### src/rtl/fft_pkg.sv
// fft_pkg: shared FSM encoding and length-derived helpers for the FFT sequencer.
package fft_pkg;
    typedef enum logic [1:0] {IDLE, RUN, DRAIN, DONE} state_t;
    function automatic int half_n(int log2n);
        return 1 << (log2n - 1);
    endfunction
    function automatic int cnt_w(int v);
        return (v > 1) ? $clog2(v) : 1;
    endfunction
endpackage

### src/rtl/fft_wb_delay.sv
// fft_wb_delay: LAT-deep valid/address delay from read issue to write-back, frozen by hold.
module fft_wb_delay #(
    parameter int AW  = 3,
    parameter int LAT = 2
) (
    input  logic          clk,
    input  logic          rst,
    input  logic          hold,
    input  logic          v_i,
    input  logic [AW-1:0] a_i,
    input  logic [AW-1:0] b_i,
    output logic          v_o,
    output logic [AW-1:0] a_o,
    output logic [AW-1:0] b_o
);
    logic [LAT-1:0]         v_q;
    logic [LAT-1:0][AW-1:0] a_q;
    logic [LAT-1:0][AW-1:0] b_q;
    always_ff @(posedge clk) begin
        if (rst) begin
            v_q <= '0;
            a_q <= '0;
            b_q <= '0;
            v_o <= 1'b0;
            a_o <= '0;
            b_o <= '0;
        end else if (hold) begin
            v_o <= 1'b0;
        end else begin
            v_q[0] <= v_i;
            a_q[0] <= a_i;
            b_q[0] <= b_i;
            for (int i = 1; i < LAT; i++) begin
                v_q[i] <= v_q[i-1];
                a_q[i] <= a_q[i-1];
                b_q[i] <= b_q[i-1];
            end
            v_o <= v_q[LAT-1];
            a_o <= a_q[LAT-1];
            b_o <= b_q[LAT-1];
        end
    end
endmodule

### src/rtl/fft_bfu_seq.sv
// fft_bfu_seq: in-place radix-2 DIT butterfly sequencer; one operand pair per cycle,
// registered read/twiddle/write-back addresses, LAT-cycle drain between stages.
module fft_bfu_seq
    import fft_pkg::*;
#(
    parameter int LOG2N = 3,
    parameter int LAT   = 2
) (
    input  logic                     clk,
    input  logic                     rst,
    input  logic                     start,
    input  logic                     hold,
    output logic                     busy,
    output logic                     done,
    output logic                     rd_en,
    output logic [LOG2N-1:0]         rd_addr_a,
    output logic [LOG2N-1:0]         rd_addr_b,
    output logic [LOG2N-2:0]         tw_addr,
    output logic [$clog2(LOG2N)-1:0] stage,
    output logic                     real_only,
    output logic                     wr_en,
    output logic [LOG2N-1:0]         wr_addr_a,
    output logic [LOG2N-1:0]         wr_addr_b
);
    localparam int AW = LOG2N;
    localparam int TW = LOG2N - 1;
    localparam int SW = $clog2(LOG2N);
    localparam int DW = cnt_w(LAT);
    localparam int HN = half_n(LOG2N);

    state_t        state_q, state_d;
    logic [TW-1:0] k_q, k_d;
    logic [SW-1:0] s_q, s_d;
    logic [DW-1:0] dc_q, dc_d;
    logic [AW-1:0] kx, span, a_d, b_d;
    logic [TW-1:0] tw_d;
    logic          rd_en_d, real_only_d, busy_d, done_d;

    always_ff @(posedge clk) begin
        if (rst) begin
            state_q   <= IDLE;
            k_q       <= '0;
            s_q       <= '0;
            dc_q      <= '0;
            busy      <= 1'b0;
            done      <= 1'b0;
            rd_en     <= 1'b0;
            real_only <= 1'b0;
            rd_addr_a <= '0;
            rd_addr_b <= '0;
            tw_addr   <= '0;
            stage     <= '0;
        end else if (hold) begin
            rd_en     <= 1'b0;
            real_only <= 1'b0;
            done      <= 1'b0;
        end else begin
            state_q   <= state_d;
            k_q       <= k_d;
            s_q       <= s_d;
            dc_q      <= dc_d;
            busy      <= busy_d;
            done      <= done_d;
            rd_en     <= rd_en_d;
            real_only <= real_only_d;
            rd_addr_a <= a_d;
            rd_addr_b <= b_d;
            tw_addr   <= tw_d;
            stage     <= s_d;
        end
    end

    always_comb begin
        state_d = state_q;
        k_d     = k_q;
        s_d     = s_q;
        dc_d    = dc_q;
        case (state_q)
            IDLE: if (start) begin
                state_d = RUN;
                k_d     = '0;
                s_d     = '0;
            end
            RUN: if (k_q == TW'(HN - 1)) begin
                state_d = DRAIN;
                dc_d    = '0;
            end else k_d = k_q + TW'(1);
            DRAIN: if (dc_q == DW'(LAT - 1)) begin
                if (s_q == SW'(LOG2N - 1)) state_d = DONE;
                else begin
                    state_d = RUN;
                    s_d     = s_q + SW'(1);
                    k_d     = '0;
                end
            end else dc_d = dc_q + DW'(1);
            default: state_d = IDLE;
        endcase
    end

    // addresses derive from the next position so they land in the same register as rd_en
    always_comb begin
        kx          = AW'(k_d);
        span        = AW'(1) << s_d;
        a_d         = (((kx >> s_d) << s_d) << 1) | (kx & (span - AW'(1)));
        b_d         = a_d | span;
        tw_d        = TW'(kx & (span - AW'(1))) << (SW'(LOG2N - 1) - s_d);
        rd_en_d     = state_d == RUN;
        real_only_d = rd_en_d && s_d == '0;
        busy_d      = state_d == RUN || state_d == DRAIN;
        done_d      = state_d == DONE;
    end

    fft_wb_delay #(.AW(AW), .LAT(LAT)) u_wb (
        .clk (clk),
        .rst (rst),
        .hold(hold),
        .v_i (rd_en_d),
        .a_i (a_d),
        .b_i (b_d),
        .v_o (wr_en),
        .a_o (wr_addr_a),
        .b_o (wr_addr_b)
    );
endmodule

### config.mk
export PLATFORM = asap7
export DESIGN_NAME = fft_bfu_seq
export DESIGN_NICKNAME = d
export VERILOG_FILES = /design/src/rtl/fft_pkg.sv /design/src/rtl/fft_wb_delay.sv /design/src/rtl/fft_bfu_seq.sv
export SDC_FILE = /design/constraint.sdc
export NUM_CORES = 1
export LEC_CHECK = 0
export BUFFER_PORTS_ARGS = -buffer_cell BUFx2_ASAP7_75t_R
export CAP_MARGIN = 10
export CORE_MARGIN = 1.2
export CORE_UTILIZATION = 53
export CORNER = TC
export CTS_CLUSTER_DIAMETER = 15
export DETAILED_ROUTE_END_ITERATION = 12
export HOLD_SLACK_MARGIN = 5.0
export PLACE_DENSITY_LB_ADDON = 0.05
export SYNTH_ARGS = -nofsm -noshare
export SYNTH_HDL_FRONTEND = slang
export SYNTH_SLANG_ARGS = --single-unit
export TNS_END_PERCENT = 30
### constraint.sdc
# times in ps, capacitances in fF
create_clock -name clk -period 360 [get_ports clk]
set_clock_uncertainty 10 [all_clocks]
set_input_delay 108 -clock clk [delete_from_list [all_inputs] [get_ports clk]]
set_output_delay 108 -clock clk [all_outputs]
set_load 2 [all_outputs]
Word level (Yosys, flattened, before mapping). Index checks and enable logic that the tools add are counted.

$add $sub $neg: 5. Eq/ne operators: 8. Shift-type cells: 4. Mux-type cells: 17. Bitwise operators: 4. Reductions and logical operators: 7.

Operators with widths (number): $mux 2 (11); $pmux 2 s3 (2); $eq 2x2->1 const B (5); $or 3x3->3 (2); $add 2x1->2 const B (2); $eq 2x1->1 const B (2); $logic_not 2->1 (2); $pmux 2 s2 (1); $and 2x3->3 (1); $reduce_and 3->1 (1); $shl 1x2->3 const A (1); $shl 3x2->2 (1); $shr 2x2->3 (1); $sub 3x1->3 const B (1); $mux 1 (2); $ne 2x2->1 const B (1); $pmux 1 s2 (1); $reduce_bool 2->1 (1); $reduce_or 2->1 (1); $shl 2x2->2 (1); $sub 2x2->2 const A (1); $add 1x1->1 const B (1); $logic_and 1x1->1 (1); $logic_or 1x1->1 (1); $not 1->1 (1).

Bits in registers: 34. Bits of input ports: 4. Output and inout bits: 21. Logic and storage cells: 62.

Depth between registers and ports, before layout. Gate-level depths: netlist of the first run.

Depth in word-level cells: 9. Mapped depth: 7. Depth with buffers taken out: 6.

By module. Synthesis of the first run repeated with hierarchy kept, for this count alone.

Cell total of the unflattened synthesis: 229. Area, all modules: 28.679 um^2.

By module, submodules not included: fft_bfu_seq (times used 1, cells each 139, area an instance 16.840 um^2, seq. area each 5.540 um^2); fft_wb_delay (times used 1, cells each 90, area an instance 11.839 um^2, seq. area each 6.124 um^2).

Worst setup path after synthesis of the first run. No wires, ideal clock.

Path kind: in2reg. Start point: input port rst. End point: register busy. Arrival time: 242.8 ps. Slack: 85.6 ps. Stages: 6. Buffers on the path: 2. Cells stage by stage: BUFx2 -> OR2x2 -> BUFx2 -> OR2x2 -> AO21x1 -> OAI21x1.

RTL lines: start: declaration (line fft_bfu_seq.sv:10) `input logic rst,`; end signal: assignment (line fft_bfu_seq.sv:62) `busy <= busy_d;`; end: declaration (line fft_bfu_seq.sv:13) `output logic busy,`.

==> summary.txt, run 1 <==
status: complete, no violations
CTS Sinks: 34
Hold Crit Class: reg -> reg
register area: 9.91 sq um
Hold Path End: busy
Die Wd: 9.18 um
CTS H-tree lvls: 2
via-per-instance ratio: 6.27
startpoint types: register
crit path capture type: output port
path depth of the worst reg2reg path: 6
Port Buffers: 24
cell area after synthesis: 24.4 sq um
P per Cell Area: 8420 mW/mm^2
ys async rst share: 0%
largest net degree at the start of global routing: 22
Synth Instances: 193
Crit Path Category: reg -> out
gr ovfl total: 0
CP top delay family: flip-flops
Seq/Total Area, Yosys: 40.6%
Period Utilization, post-route: 86.0%
post-CTS setup buffer count: 0
Slew HR: 67.0%
hold_buf cts: 0
drt drc: 0
most area-consuming cells after synthesis: DFFHQNx1 (41%), OA211x2 (10%), NAND2x1 (9.3%)
most frequent cells after synthesis: DFFHQNx1 (34), NAND2x1 (26), INVx1 (25), OA211x2 (21), BUFx2 (15)
Die ar.: 84.3 sq um
CTS Buf Count: 5
detailed placement HPWL: 292 um
Slew Viols, Final: 0
Ports: 25
drt total wl: 381 um
Net Count, Synth: 197
CP bufs+invs: 2
worst hold path cell count: 1
post-synth top area share: 40.6%
Yosys Warn Count: 1
reg2reg end: u_wb.b_q[2]
Final Hold Viols: 0
root buffer cell: BUFx2
TNS Setup: 0 ps
HP Start: busy
vias in the first global route: 1,507
Final ANT Viol Nets: 0
Initial Util: 56.2%
VDD IR max: 0.00140 V
Yosys reg bits: 34
area leader, netlist: DFFHQNx1
latest clock arrival within the worst-skew pair: 51 ps
core region area: 43.4 sq um
worst reg2reg path startpoint: s_q[0]
clock transition at the registers of the reported paths: 30 ps
n_diodes: 0
die height: 9.18 um
gr usage total: 5.89%
slowest CP cell: DFFHQNx1
Synth Flop Type: DFFHQNx1
fin nets: 211
syn avg cell area: 0.126 sq um
flop2flop setup slack: 79 ps
total of max-cap violations: 0
count of final setup violators: 0
share of layout cells above drive strength 1: 37.0%
CP required: 242 ps
Yosys cell types: 28
Worst Path Arrival: 192 ps
Max Root-Sink Buffers: 2
Iteration-0 DRC Markers: 17
Final min period: 310 ps
slowest cell delay on critical path: 96 ps
TritonRoute pass-1 iters: 2
RePlAce Congestion: 0.504
most numerous cell in the Yosys netlist: DFFHQNx1
Leak: 22.9 nW
worst-margin pin slew: 106 ps
area added between synthesis and finish: 9.98%
RSZ-0062 raised after global routing: no
CTS tree: done
crit-path cells: INVx4, BUFx2
Routed WL per cell: 1.49 um
DR vias: 1,605
Layout Cells excl Fill: 256
# rows: 24
Cells after DPL: 248
post_cts resized: 0
Peak Freq: 3230 MHz
fill count: 255
crit path max fanout: 10
first-pass GRT wire length: 667 um
Multi-input gate area: 11.2 sq um
-- metal layers --
metal	routed length, um	vias up	global-route usage (%)
M1	-	660	-
M2	158	861	11.9
M3	187	65	12.0
M4	21	19	2.38
M5	14	0	2.27
M6	0	0	0
M7	0	-	0
-- worst register-to-register path, stage delays in order, from the launching register on --
cell and delay, ps:
DFFHQNx1 99, INVx6 17, OA211x2 37, AND2x2 21, OA21x2 33, OA211x2 38
AOI211x1 15
-- power breakdown --
part	total, W	internal, W	switching [W]
Clock	0.0000694	0.0000334	0.0000360
Combinational	0.0000343	0.0000155	0.0000188
Sequential	0.000122	0.000117	0.00000483
Total	0.000226	0.000166	0.0000596
-- cell families after synthesis --
family	count (synthesis)	synth area share (%)
AOI/OAI and AO/OA	59	27.4
buffers and inverters	50	13.4
DFF	34	40.6
and+or+nand+nor	50	18.6
-- registers in the layout (all words and copies together), names as in the netlist --
name and flops:
u_wb.v_o 1, k_q 2, u_wb.b_q 6, busy 1, tw_addr 2, u_wb.b_o 3, u_wb.v_q 2, rd_en 1
state_q 2, s_q 2, dc_q 1, done 1, u_wb.a_q 6, u_wb.a_o 3, real_only 1
-- cell usage in the layout, fill, tap and decap left out, drive strengths merged --
master / netlist / final
AO21: 12 / 12
OR3: 5 / 5
NOR2: 6 / 6
BUF: 20 / 35
OR5: 1 / 1
NAND2: 26 / 26
AOI22: 1 / 1
OR4: 1 / 1
INV: 30 / 30
OAI21: 8 / 8
OAI22: 6 / 6
AND3: 1 / 1
OA211: 21 / 21
OA21: 8 / 8
DFFHQN: 34 / 34
AOI211: 1 / 1
AND2: 4 / 4
AOI21: 2 / 2
AND4: 2 / 2
OR2: 3 / 3
NAND3: 1 / 1
-- cell type report --
cell class	instances	area share, %
multi-input combinational	109	41.8
sequential	34	37.0
timing repair buffer	27	7.72
inverter	30	5.49
tap	48	5.22
clock buffer	8	2.83
-- worst max path at each step --
stage / startpoint / to / depth (start not counted)
floorplan: rst / busy / 6
global placement: start / u_wb.b_q[1] / 7
detailed placement: start / u_wb.b_q[1] / 7
CTS: s_q[1] / stage[1] / 2
global route: s_q[1] / stage[1] / 2
finish: s_q[1] / stage[1] / 2
-- stage by stage --
step	worst slack, ps	cell area (sq um)	util (%)	power, W	hold WS [ps]
global route	41.1	26.8	61.8	0.000233	42.3
detailed placement	56.4	26.1	60.1	0.000162	41.9
global placement	59.6	26.1	60.1	0.000161	41.6
finish	50.2	26.8	61.8	0.000226	40.8
floorplan	85.6	24.4	-	0.000157	40.2
CTS	48.1	26.8	61.8	0.000228	41.1
Power figures use the tool's default switching activity.
==> inputs of run 2 (changes only) <==
--- a/config.mk
+++ b/config.mk
@@ -5,6 +5,7 @@
 export SDC_FILE = /design/constraint.sdc
 export NUM_CORES = 1
 export LEC_CHECK = 0
+export ABC_AREA = 1
 export BUFFER_PORTS_ARGS = -buffer_cell BUFx2_ASAP7_75t_R
 export CAP_MARGIN = 10
 export CORE_MARGIN = 1.2
==> constraint.sdc (replaced) <==
# times in ps, capacitances in fF
create_clock -name clk -period 300 [get_ports clk]
set_clock_uncertainty 10 [all_clocks]
set_input_delay 90 -clock clk [delete_from_list [all_inputs] [get_ports clk]]
set_output_delay 90 -clock clk [all_outputs]
set_load 2 [all_outputs]
==> summary.txt, run 2 <==
XOR/XNOR Fraction of Synth Area: 0%
Worst Path Arrival: 181 ps
Port Buffers: 24
TNS Setup: 0 ps
P per Cell Area: 10,500 mW/mm^2
drt total wl: 356 um
Hold Crit Class: in -> reg
registers with the most flip-flops: u_wb.a_q x6, u_wb.b_q x6
Peak Freq: 3560 MHz
hold_buf cts: 0
gr usage total: 6.19%
Final Hold Viols: 0
total of max-cap violations: 0
Yosys Warn Count: 1
Slew HR: 79.1%
most area-consuming cells after synthesis: DFFHQNx1 (43%), AO22x1 (8.0%), INVx1 (7.2%)
worst reg2reg path startpoint: state_q[0]
Routed WL per cell: 1.40 um
simple-gate share of the synthesized area: 20.7%
Synth Flop Type: DFFHQNx1
Net Count, Synth: 184
Iteration-0 DRC Markers: 30
commonest non-fill, non-tap cell in the layout: INVx1
Seq/Total Area, Yosys: 43.0%
# rows: 23
flop2flop setup slack: 23 ps
path depth of the worst reg2reg path: 8
clock transition at the registers of the reported paths: 33 ps
CTS Sinks: 34
syn avg cell area: 0.128 sq um
first-pass GRT wire length: 624 um
CTS Buf Count: 5
reg2reg end: tw_addr[0]
ys async rst share: 0%
vias in the first global route: 1,437
Hold Worst Slack: 39.9 ps
CP required: 200 ps
Die Wd: 9.00 um
Slew Viols, Final: 0
TritonRoute pass-1 iters: 2
CTS H-tree lvls: 2
core region area: 40.6 sq um
area leader, netlist: DFFHQNx1
share of layout cells above drive strength 1: 28.8%
commonest cells after routing, fill and taps aside: INVx1 (38), DFFHQNx1 (34), BUFx2 (29)
Final ANT Viol Nets: 0
Ports: 25
compound-cell area share of the yosys netlist: 23.8%
DR vias: 1,433
post_cts resized: 0
crit path max fanout: 5
Period Utilization, post-route: 93.7%
gr ovfl total: 0
largest family of logic cells by synthesized area: compound AO/OA/AOI/OAI gates
die height: 9.00 um
Critical Path Sink: stage[1]
Synth Instances: 180
Max Root-Sink Buffers: 2
worst-margin pin slew: 67.0 ps
VDD IR max: 0.00518 V
RePlAce Congestion: 0.496
adder-cell area share of the yosys netlist: 0%
count of final setup violators: 0
drt drc: 0
fill count: 219
via-per-instance ratio: 5.64
RSZ-0062 raised after global routing: no
cell area after synthesis: 23.1 sq um
most frequent cells after synthesis: INVx1 (38), DFFHQNx1 (34), NOR2x1 (17), AO22x1 (14), NAND2x1 (14)
post-CTS setup buffer count: 0
post-synth top area share: 43.0%
detailed placement HPWL: 292 um
Die ar.: 80.9 sq um
area added between synthesis and finish: 17.6%
status: complete, no violations
Initial Util: 56.8%
n_diodes: 0
Crit Path Category: reg -> out
startpoint types: register
Yosys cell types: 21
Leak: 23.8 nW
most numerous cell in the Yosys netlist: INVx1
crit path capture type: output port
CTS tree: done
largest net degree at the start of global routing: 15
fin nets: 211
latest clock arrival within the worst-skew pair: 52 ps
Final min period: 281 ps
worst setup path startpoint: s_q[1]
root buffer cell: BUFx2
Yosys reg bits: 34
run 2: metal layers:
metal	track usage, %	up-vias	wire [um]
M1	-	611	-
M2	13.1	752	147
M3	11.7	52	165
M4	3.13	18	30
M5	2.50	0	13
M6	0	0	0
M7	0	-	0
run 2: through the flow:
step / instance area [sq um] / instances / utilization [%] / worst slack [ps] / power (W)
floorplan: 23.1 / 180 / - / 37.3 / 0.000169
global placement: 26.0 / 246 / 64.1 / 15.2 / 0.000175
detailed placement: 26.0 / 246 / 64.1 / 10.8 / 0.000175
CTS: 27.1 / 254 / 66.8 / 17.1 / 0.000287
global route: 27.1 / 254 / 66.8 / 10.9 / 0.000292
finish: 27.1 / 254 / 66.8 / 19.0 / 0.000286
run 2: worst min path at each step:
stage	cells past startpoint	end	from
after global placement	1	u_wb.b_q[0]	u_wb.b_q[0]
after detailed placement	1	u_wb.a_q[2]	u_wb.a_q[2]
after CTS	2	u_wb.b_q[2]	rst
after floorplan	1	u_wb.b_q[0]	u_wb.b_q[0]
final	2	u_wb.b_q[2]	rst
after global routing	2	u_wb.b_q[2]	rst
run 2: kinds of logic (layout without fill, tap and decap cells):
group                  Yosys count  in the layout
AO/OA/AOI/OAI                   45             45
AND/OR/NAND/NOR                 46             46
flip-flops                      34             34
buffers and inverters           55             83
run 2: power by group:
part / switching, W / total (W) / internal, W
Combinational: 0.0000184 / 0.0000286 / 0.0000102
Sequential: 0.00000265 / 0.000141 / 0.000138
Clock: 0.0000466 / 0.000116 / 0.0000699
Total: 0.0000676 / 0.000286 / 0.000218
run 2: final cells by class:
type	instances	area (sq um)	area share [%]
timing repair buffer	29	2.25	8.28
multi-input combinational	91	10.3	37.9
sequential	34	9.91	36.6
inverter	46	2.22	8.17
tap	46	1.34	4.95
clock buffer	8	1.12	4.14
run 2: critical path, cell delays in order, from the launching register on:
cell,delay (ps)
DFFHQNx1,74
INVx2,27
BUFx2,28
==> inputs of run 3 (changes only) <==
--- a/config.mk
+++ b/config.mk
@@ -15,6 +15,7 @@
 export DETAILED_ROUTE_END_ITERATION = 12
 export HOLD_SLACK_MARGIN = 5.0
 export PLACE_DENSITY_LB_ADDON = 0.05
+export SLEW_MARGIN = 15
 export SYNTH_ARGS = -nofsm -noshare
 export SYNTH_HDL_FRONTEND = slang
 export SYNTH_SLANG_ARGS = --single-unit
==> constraint.sdc (replaced) <==
# times in ps, capacitances in fF
create_clock -name clk -period 311 [get_ports clk]
set_clock_uncertainty 10 [all_clocks]
set_input_delay 93.3 -clock clk [delete_from_list [all_inputs] [get_ports clk]]
set_output_delay 93.3 -clock clk [all_outputs]
set_load 2 [all_outputs]
==> summary.txt, run 3 (synthesized netlist as in run 2, its figures left out) <==
fin nets: 209
count of final setup violators: 0
VDD IR max: 0.00333 V
crit path max fanout: 5
vias in the first global route: 1,472
Routed WL per cell: 1.42 um
Iteration-0 DRC Markers: 13
Final ANT Viol Nets: 0
Flop pwr share: 56.9%
setup slack after layout: 25.7 ps
drt total wl: 359 um
Final min period: 285 ps
startpoint types: register
CTS Sinks: 34
CTS Buf Count: 5
Slew HR: 80.0%
WL M4: 33 um
Die Wd: 9.00 um
worst hold path cell count: 1
share of layout cells above drive strength 1: 28.2%
TritonRoute pass-1 iters: 2
post_cts resized: 0
Peak Freq: 3510 MHz
total of max-cap violations: 0
Slew Viols, Final: 0
Initial Util: 56.8%
Hold Path End: u_wb.b_q[0]
Worst Path Arrival: 182 ps
latest clock arrival within the worst-skew pair: 51 ps
fill count: 214
hold_buf cts: 0
worst-margin pin slew: 64.1 ps
commonest cells after routing, fill and taps aside: INVx1 (38), DFFHQNx1 (34), BUFx2 (29)
CP required: 208 ps
path depth of the worst reg2reg path: 9
Ports: 25
status: complete, no violations
Crit Path Category: reg -> out
DP Area: 25.8 sq um
CTS tree: done
clock power share: 31.7%
Die ar.: 80.9 sq um
gr ovfl total: 0
Final Hold Viols: 0
M3 wire len: 169 um
clock transition at the registers of the reported paths: 31 ps
power share of the combinational group: 11.4%
Hold Crit Class: reg -> reg
largest net degree at the start of global routing: 17
crit path capture type: output port
dpl ws: 17.0 ps
post-layout util: 65.3%
commonest non-fill, non-tap cell in the layout: INVx1
detailed placement HPWL: 292 um
reg2reg end: u_wb.b_q[1]
area added between synthesis and finish: 14.8%
root buffer cell: BUFx2
HP Start: u_wb.b_q[0]
M2 WL: 143 um
drt drc: 0
RePlAce Congestion: 0.494
DR vias: 1,437
P per Cell Area: 9000 mW/mm^2
worst reg2reg path startpoint: state_q[1]
sw frac: 26.0%
cell area after layout: 26.5 sq um
Port Buffers: 24
CTS H-tree lvls: 2
Internal: 0.000176 W
Period Utilization, post-route: 91.7%
Max Root-Sink Buffers: 2
n_diodes: 0
gr usage total: 6.20%
TNS Setup: 0 ps
core region area: 40.6 sq um
post-CTS setup buffer count: 0
Leak: 22.6 nW
die height: 9.00 um
registers with the most flip-flops: u_wb.a_q x6, u_wb.b_q x6
via-per-instance ratio: 5.70
Net Switching: 0.0000619 W
# rows: 23
flop2flop setup slack: 39 ps
first-pass GRT wire length: 631 um
RSZ-0062 raised after global routing: no
[run 3: worst max-delay path by stage]
stage	from	endpoint	slack, ps
floorplan	start	u_wb.b_q[1]	45
global placement	start	u_wb.b_q[1]	21
detailed placement	start	u_wb.b_q[1]	17
CTS	s_q[1]	stage[1]	24
global route	s_q[1]	stage[1]	17
finish	s_q[1]	stage[1]	26
[run 3: through the flow]
step,hold WS [ps],power [W],std cells
global route,39.4,0.000246,252
global placement,42.0,0.000168,244
CTS,41.1,0.000240,252
detailed placement,42.1,0.000169,244
floorplan,40.2,0.000163,180
finish,40.6,0.000238,252
[run 3: critical path, cell delays in order (launching register included)]
cell and delay [ps]:
DFFHQNx1 75, INVx2 28, BUFx2 28
[run 3: final cells by class]
class                           count  area [sq um]  area share [%]
Inverter                           46          2.22            8.37
Timing Repair Buffer               27          2.01            7.60
Tap cell                           46          1.34            5.07
Sequential cell                    34          9.91            37.4
Clock buffer                        8         0.714            2.70
Multi-Input combinational cell     91          10.3            38.8
[run 3: power groups by stage]
stage / Clock, W / Sequential, W / Combinational [W]
final: 0.0000756 / 0.000136 / 0.0000271
after global routing: 0.0000813 / 0.000136 / 0.0000289
after CTS: 0.0000770 / 0.000136 / 0.0000273
after detailed placement: 0 / 0.000141 / 0.0000273
after global placement: 0 / 0.000141 / 0.0000270
after floorplan: 0 / 0.000141 / 0.0000221
[run 3: layer usage]
metal | vias up | part of all wire (%) | GRT usage (%)
M6 | 0 | 0 | 0
M3 | 50 | 47 | 12.1
M2 | 760 | 40 | 13.3
M7 | - | 0 | 0
M5 | 0 | 3.3 | 2.28
M4 | 20 | 9.2 | 2.61
M1 | 607 | - | -
